**config.mk**
```make
export PLATFORM = ihp-sg13g2
export DESIGN_NAME = pipe_mac
export DESIGN_NICKNAME = d
export VERILOG_FILES = /design/src/rtl/pipe_mac_pkg.sv /design/src/rtl/pipe_mac_mul.sv /design/src/rtl/pipe_mac.sv
export SDC_FILE = /design/constraint.sdc
export NUM_CORES = 2
export LEC_CHECK = 0
export BUFFER_PORTS_ARGS = -buffer_cell sg13g2_buf_1
export CAP_MARGIN = 20
export CORE_MARGIN = 20
export CORE_UTILIZATION = 62
export DETAILED_ROUTE_END_ITERATION = 16
export PLACE_DENSITY = 0.75
export SYNTH_ARGS = -nofsm -noshare
export SYNTH_HDL_FRONTEND = slang
export SYNTH_SLANG_ARGS = --single-unit
```
**constraint.sdc**
```tcl
create_clock -name clk -period 13.3 [get_ports clk]
set_input_delay 2.66 -clock clk [delete_from_list [all_inputs] [get_ports clk]]
set_output_delay 2.66 -clock clk [all_outputs]
set_load 0.05 [all_outputs]
```
**src/rtl/pipe_mac_pkg.sv**
```systemverilog
// Shared widths, result-slice helpers and the per-beat sideband carried down
// the pipe_mac pipeline.
package pipe_mac_pkg;

  localparam int GUARD_BITS = 4;
  localparam int SB_IDW_MAX = 16;
  localparam int SB_UDW_MAX = 8;

  function automatic int acc_w(input int dw);
    return 2 * dw + 2 * GUARD_BITS;
  endfunction

  // Q16.16 result window inside the guarded accumulator
  function automatic int res_hi(input int dw);
    return acc_w(dw) - GUARD_BITS - 1 - dw / 2;
  endfunction

  function automatic int res_lo(input int dw);
    return dw / 2 + GUARD_BITS;
  endfunction

  typedef struct packed {
    logic                  last;
    logic                  first;
    logic [SB_UDW_MAX-1:0] user;
    logic [SB_IDW_MAX-1:0] id;
  } beat_sb_t;

endpackage

```
**src/rtl/pipe_mac_mul.sv**
```systemverilog
// Stage 2 of pipe_mac: registered full-width signed multiplier that holds its
// product while the pipeline is stalled.
module pipe_mac_mul #(
  parameter int DW = 32
) (
  input  logic                   clk,
  input  logic                   rstn,
  input  logic                   en,
  input  logic signed [DW-1:0]   a,
  input  logic signed [DW-1:0]   b,
  output logic signed [2*DW-1:0] p
);

  // NOTE: registers are written with <= only, so every flop samples pre-edge values.
  always_ff @(posedge clk) begin
    if (rstn) begin
      p <= '0;
    end else if (en) begin
      p <= a * b;
    end
  end

endmodule

```
**src/rtl/pipe_mac.sv**
```systemverilog
// Pipelined signed fixed-point MAC: accepts {weight, activation} beats over
// AXI-Stream and emits one truncated Q16.16 sum per TLAST-delimited group.
module pipe_mac
  import pipe_mac_pkg::*;
#(
  parameter int DW          = 32,
  parameter int IDW         = 8,
  parameter int UDW         = 1,
  parameter int FILTER_SIZE = 25
) (
  input  logic            clk,
  input  logic            rstn,
  input  logic [2*DW-1:0] saxis_tdata,
  input  logic            saxis_tvalid,
  output logic            saxis_tready,
  input  logic            saxis_tlast,
  input  logic [UDW-1:0]  saxis_tuser,
  input  logic [IDW-1:0]  saxis_tid,
  output logic [DW-1:0]   maxis_tdata,
  output logic            maxis_tvalid,
  input  logic            maxis_tready,
  output logic            maxis_tlast,
  output logic [IDW-1:0]  maxis_tid,
  output logic [UDW-1:0]  maxis_tuser
);

  localparam int ACC_W  = acc_w(DW);
  localparam int RES_HI = res_hi(DW);
  localparam int RES_LO = res_lo(DW);
  localparam int CNT_W  = $clog2(FILTER_SIZE + 1);

  logic stall;
  logic accept;

  assign stall        = maxis_tvalid & ~maxis_tready;
  assign saxis_tready = ~rstn & ~stall;
  assign accept       = saxis_tvalid & saxis_tready;

  // ---------------- stage 1: operand capture and group framing
  logic [CNT_W-1:0]     beat_cnt;
  logic                 first_q;
  beat_sb_t             in_sb;
  logic                 s1_valid;
  logic signed [DW-1:0] s1_w;
  logic signed [DW-1:0] s1_a;
  beat_sb_t             s1_sb;

  // NOTE: every field gets a default before the partial writes, so no latch is inferred.
  always_comb begin
    in_sb              = '0;
    in_sb.last         = saxis_tlast | (beat_cnt == CNT_W'(FILTER_SIZE - 1));
    in_sb.first        = first_q;
    in_sb.user[UDW-1:0] = saxis_tuser;
    in_sb.id[IDW-1:0]   = saxis_tid;
  end

  always_ff @(posedge clk) begin
    if (rstn) begin
      s1_valid <= 1'b0;
      s1_w     <= '0;
      s1_a     <= '0;
      s1_sb    <= '0;
      beat_cnt <= '0;
      first_q  <= 1'b1;
    end else if (!stall) begin
      s1_valid <= accept;
      if (accept) begin
        s1_w     <= saxis_tdata[2*DW-1:DW];
        s1_a     <= saxis_tdata[DW-1:0];
        s1_sb    <= in_sb;
        first_q  <= in_sb.last;
        beat_cnt <= in_sb.last ? '0 : beat_cnt + 1'b1;
      end
    end
  end

  // ---------------- stage 2: multiply
  logic signed [2*DW-1:0] s2_p;
  logic                   s2_valid;
  logic signed [DW-1:0]   s2_a;
  beat_sb_t               s2_sb;

  pipe_mac_mul #(.DW(DW)) u_mul (
    .clk  (clk),
    .rstn (rstn),
    .en   (~stall),
    .a    (s1_w),
    .b    (s1_a),
    .p    (s2_p)
  );

  always_ff @(posedge clk) begin
    if (rstn) begin
      s2_valid <= 1'b0;
      s2_a     <= '0;
      s2_sb    <= '0;
    end else if (!stall) begin
      s2_valid <= s1_valid;
      s2_a     <= s1_a;
      s2_sb    <= s1_sb;
    end
  end

  // ---------------- stage 3: accumulate in the guarded product domain
  logic [ACC_W-1:0]      term;
  logic [ACC_W-1:0]      bias;
  logic [ACC_W-1:0]      acc;
  logic                  s3_valid;
  beat_sb_t              s3_sb;
  logic [SB_UDW_MAX-1:0] grp_user;

  assign term = {{GUARD_BITS{s2_p[2*DW-1]}}, s2_p, {GUARD_BITS{1'b0}}};
  // bias is the activation moved so its binary point lines up with the product's
  assign bias = {{(GUARD_BITS + DW/2){s2_a[DW-1]}}, s2_a, {(DW/2 + GUARD_BITS){1'b0}}};

  always_ff @(posedge clk) begin
    if (rstn) begin
      acc      <= '0;
      s3_valid <= 1'b0;
      s3_sb    <= '0;
      grp_user <= '0;
    end else if (!stall) begin
      s3_valid <= s2_valid;
      s3_sb    <= s2_sb;
      if (s2_valid) begin
        if (s2_sb.first) begin
          acc      <= (s2_sb.user[0] ? bias : '0) + term;
          grp_user <= s2_sb.user;
        end else begin
          acc <= acc + term;
        end
      end
    end
  end

  // ---------------- output register
  always_ff @(posedge clk) begin
    if (rstn) begin
      maxis_tvalid <= 1'b0;
      maxis_tdata  <= '0;
      maxis_tlast  <= 1'b0;
      maxis_tid    <= '0;
      maxis_tuser  <= '0;
    end else if (!stall) begin
      maxis_tvalid <= s3_valid & s3_sb.last;
      if (s3_valid && s3_sb.last) begin
        maxis_tdata <= acc[RES_HI:RES_LO];
        maxis_tlast <= 1'b1;
        maxis_tid   <= s3_sb.id[IDW-1:0];
        maxis_tuser <= grp_user[UDW-1:0];
      end
    end
  end

  // sideband bits that only exist because the shared struct is sized for the widest user
  logic sb_unused;
  assign sb_unused = ^{s3_sb.first, s3_sb.user, s3_sb.id, grp_user};

endmodule

```
==> results.txt <==
* Status: finished, final reports clean
- After detailed routing, the total wire length is approximately 230,000 um.
- The H-tree was split into 3 levels.
* Global-route wire length before repair: 352,000 um
- # Post-CTS Setup Buffers: 0
- STA classifies the critical path endpoint as a register.
- Longest Clk Path Bufs: 3
- Type of the worst min-delay path: reg2reg
- Final critical path time including I/O delays and setup: approximately 6.7 ns
- The internal portion of the total power is between 0.002 and 0.003 W.
* Count of different cell masters after synthesis: 39
- The number of antenna violations at the first check in global routing was 1.
- Number of standard cells after synthesis: 9,245
- Cells with a size suffix above 1 make up 0.914% of the layout.
* Cell depth of the worst flop-to-flop path: 37
* Largest clock skew in the final design: ~0.025 ns
* RSZ-0062 raised after global routing: false
- The root buffer cell chosen for the clock tree is buf_16.
- The finished cells cover between 100,000 and 150,000 um^2.
- During placement, the flow inserted port buffers numbering 121.
- Sum of overflow across all layers after global routing: 0
- Measured slew at the worst slew-check pin: roughly 0.54 ns
- Category of the critical setup timing path: reg2reg
- The analysis attributes to cell leakage a power of roughly 4300 nW.
- The max-fanout violation count is 0.
* Num rows: ~110
- In this run the cell area measured after placement is roughly 100,000 um^2.
- In the synthesized netlist the dominant register cell turns out to be dfrbpq_1.
* Core area: approximately 170,000 um^2
- The later pin in the worst-skew pair is clocked with a latency of approximately 0.29 ns.
* Headroom to the max-slew limit: between 70% and 80%
- Leaving out fill and tap cells, the most frequent cells in the layout are nand2_1, xnor2_1, o21ai_1.
* Relative contribution of sequential cells to total power: 29.5%
- The initial utilization of the core area, before any placement, comes to a little over three fifths.
- Data on the critical path is required at its endpoint by between 10 and 15 ns.
- After detailed routing, the number of remaining DRC violations is 0.
- After filler insertion, the fill cell instance count of the layout stands at ~9,500.
- Post-detailed-route via-to-cell ratio: between 6 and 7
- The hold violation total from the final report is 0.
- Per report_power, the combinational group accounts for between 50% and 60% of the total.
- Full die area: 201,000 um^2
* Clock share of power: approximately 19%
* Average footprint of a synthesized cell: between 10 and 15 um^2
* Total area of multi-input combinational cells: about 78,000 um^2
* Iteration-0 DRC Markers: 3,898
* Worst Hold Path EP: maxis_tlast
* TritonCTS clock tree: done
* Final RePlAce weighted congestion: just over 0.5
- The count of nets left with antenna violations once routing finished came out at 0.
- For this run, the number of Yosys warnings is 1.
* Register Area: roughly 14,000 um^2
- Proportion of total power due to net switching: 40.1%
- The library cell used most frequently in the layout, excluding fill and tap cells, is nand2_1.
- Final max-slew violation count: 0
- Area growth syn-to-layout: -1.36%
- STA classifies the critical path startpoint as a register.
- Width of the die: around 450 um
- Length of the first detailed-routing pass in iterations: 5
* Hold path depth: 2
* Slowest cell delay on critical path: 0.39 ns
- For this design the total switching power over the nets is about 0.0018 W.
- For this floorplan the total number of well-tap instances is 0.
- The wire-length estimate of the detail-placed layout is roughly 190,000 um.
- Worst supply voltage drop on vdd: 0.00688 V
- Reg-to-reg critical path startpoint: s1_w[8]
- Number of global-route vias before repair: 53,753
* Setup slack of the worst register-to-register path: around 6.6 ns
- For this design, the slowest cell found on the critical path is dfrbpq_1.
- The startpoint identified for the worst hold timing path is maxis_tlast.
- Maximum number of pins on one net before global-route repair: 9
- Hold Buf Count CTS: 0
* I/O pins: 122
* Hold Worst Slack: approximately 0.29 ns
* Total of flip-flops plus latches after synthesis: between 200 and 300
* Detailed-route wire length per cell: 25.0 um
- TritonCTS created 44 clock buffers.
- The synthesized netlist occupies a cell area of slightly above 100,000 um^2.
- Sequential cell area fraction in the yosys report: around an eighth
* Capturing point of the worst reg2reg path: u_mul.p[47]
- Tot GR Track Use: about 14%
- Along the worst path, the maximum fanout reaches 8.
- CTS sink cnt: 276
- Die boundary height: roughly 450 um
- MaxCap Viol Count: 0
* Clock input transition at the sequential cells of the worst setup and hold paths: about 0.030 ns
- After the last flow step, the layout net total stands at roughly 9,300.
- Post-CTS repair changed the size of 0 cells.
* Via count: 58,556
- Number of endpoints failing setup at the final stage: 0
* Share of the clock period used by the worst path: between 50% and 60%
- After routing, the total negative slack on setup checks comes to 0 ns.
* Areal power density over the cells: around 43 nW/um^2
* Crit. Startpoint: s1_w[8]
* Data arrival time of the critical path: just under 7 ns
* Max Fclk: 150 MHz
==> critical path: cells and delay by family, from the launching register on <==
family / cells / cell delay (ns)
compound gates: 17 / 2.51
xor+xnor: 4 / 0.63
simple gates: 10 / 1.77
buf+inv: 6 / 1.26
flops: 1 / 0.39
==> kinds of logic after synthesis <==
logic type / share of synthesized area, %
simple gates: 31.2
compound gates: 18.7
xor+xnor: 24.8
buf+inv: 11.5
flops: 13.1
mux: 0.721
other cells: 0.00702
==> worst max path at each step <==
stage                              end  slack [ns]  cells after the start
after floorplan           saxis_tready        7.48                      3
after global placement     u_mul.p[43]        6.93                     32
after detailed placement   u_mul.p[43]        6.77                     32
after CTS                  u_mul.p[47]        6.81                     32
after global routing       u_mul.p[43]        6.11                     37
final                      u_mul.p[47]        6.63                     37
==> per-layer routing <==
layer   wire length [um]  global-route usage (%)
Metal3            104000                    23.6
Metal4             16600                   0.727
Metal5              1080                   0.127
Metal2            108000                    33.1
==> cell type report <==
| class | count | area share (%) |
|---|---|---|
| multi-input cells | 7683 | 76.5 |
| flip-flops and latches | 276 | 13.3 |
| repair buffers | 714 | 5.08 |
| clock buffers | 50 | 2.20 |
| tie cells | 276 | 1.96 |
| inverters | 192 | 1.02 |
| clock inverters | 1 | 0.00534 |
| diodes | 1 | 0.00534 |
==> flip-flops by register name, summed over array words and instances, names as in the netlist, 5 cells and up <==
signal and count:
s2_sb 11, s1_w 32, maxis_tdata 32, s1_a 32, acc 48, s3_sb 9
s1_sb 11, beat_cnt 5, maxis_tid 8, u_mul.p 48, s2_a 32
==> synth_stat cells (51+ instances only) <==
cell | number | area (um^2)
nand2b_1 | 160 | 1450
or2_1 | 225 | 2040
inv_1 | 192 | 1050
nand3_1 | 149 | 1350
buf_8 | 94 | 2220
nand4_1 | 153 | 1670
nor2b_1 | 152 | 1380
nor3_1 | 146 | 1320
and2_1 | 252 | 2290
a221oi_1 | 78 | 1130
and3_1 | 52 | 660
o21ai_1 | 882 | 8000
buf_4 | 73 | 1060
a21oi_1 | 570 | 5170
a21o_1 | 214 | 2720
nand2_1 | 1869 | 13600
dfrbpq_1 | 276 | 13500
buf_1 | 778 | 5650
xor2_1 | 426 | 6180
xnor2_1 | 1342 | 19500
or3_1 | 51 | 648
nor2_1 | 589 | 4270
buf_2 | 132 | 1200
a22oi_1 | 194 | 2100
==> power groups by stage <==
stage,clock [W],combinational [W],sequential (W)
after global routing,0.000848,0.00252,0.00132
final,0.000819,0.00231,0.00131
after detailed placement,0,0.00226,0.00132
after CTS,0.000818,0.00227,0.00131
after floorplan,0,0.00193,0.00126
after global placement,0,0.00220,0.00131
==> through the flow <==
stage | cells | setup slack (ns) | total power (W) | utilization, %
3_3_place_gp | 9141 | 6.93 | 0.00351 | 60.5
4_1_cts | 9192 | 6.81 | 0.00439 | 61.8
5_1_grt | 9193 | 6.11 | 0.00468 | 61.8
2_1_floorplan | 9520 | 7.48 | 0.00319 | -
3_5_place_dp | 9141 | 6.77 | 0.00357 | 60.5
6_report | 9193 | 6.63 | 0.00443 | 61.8
No activity file was read; power rests on OpenSTA's default activity.
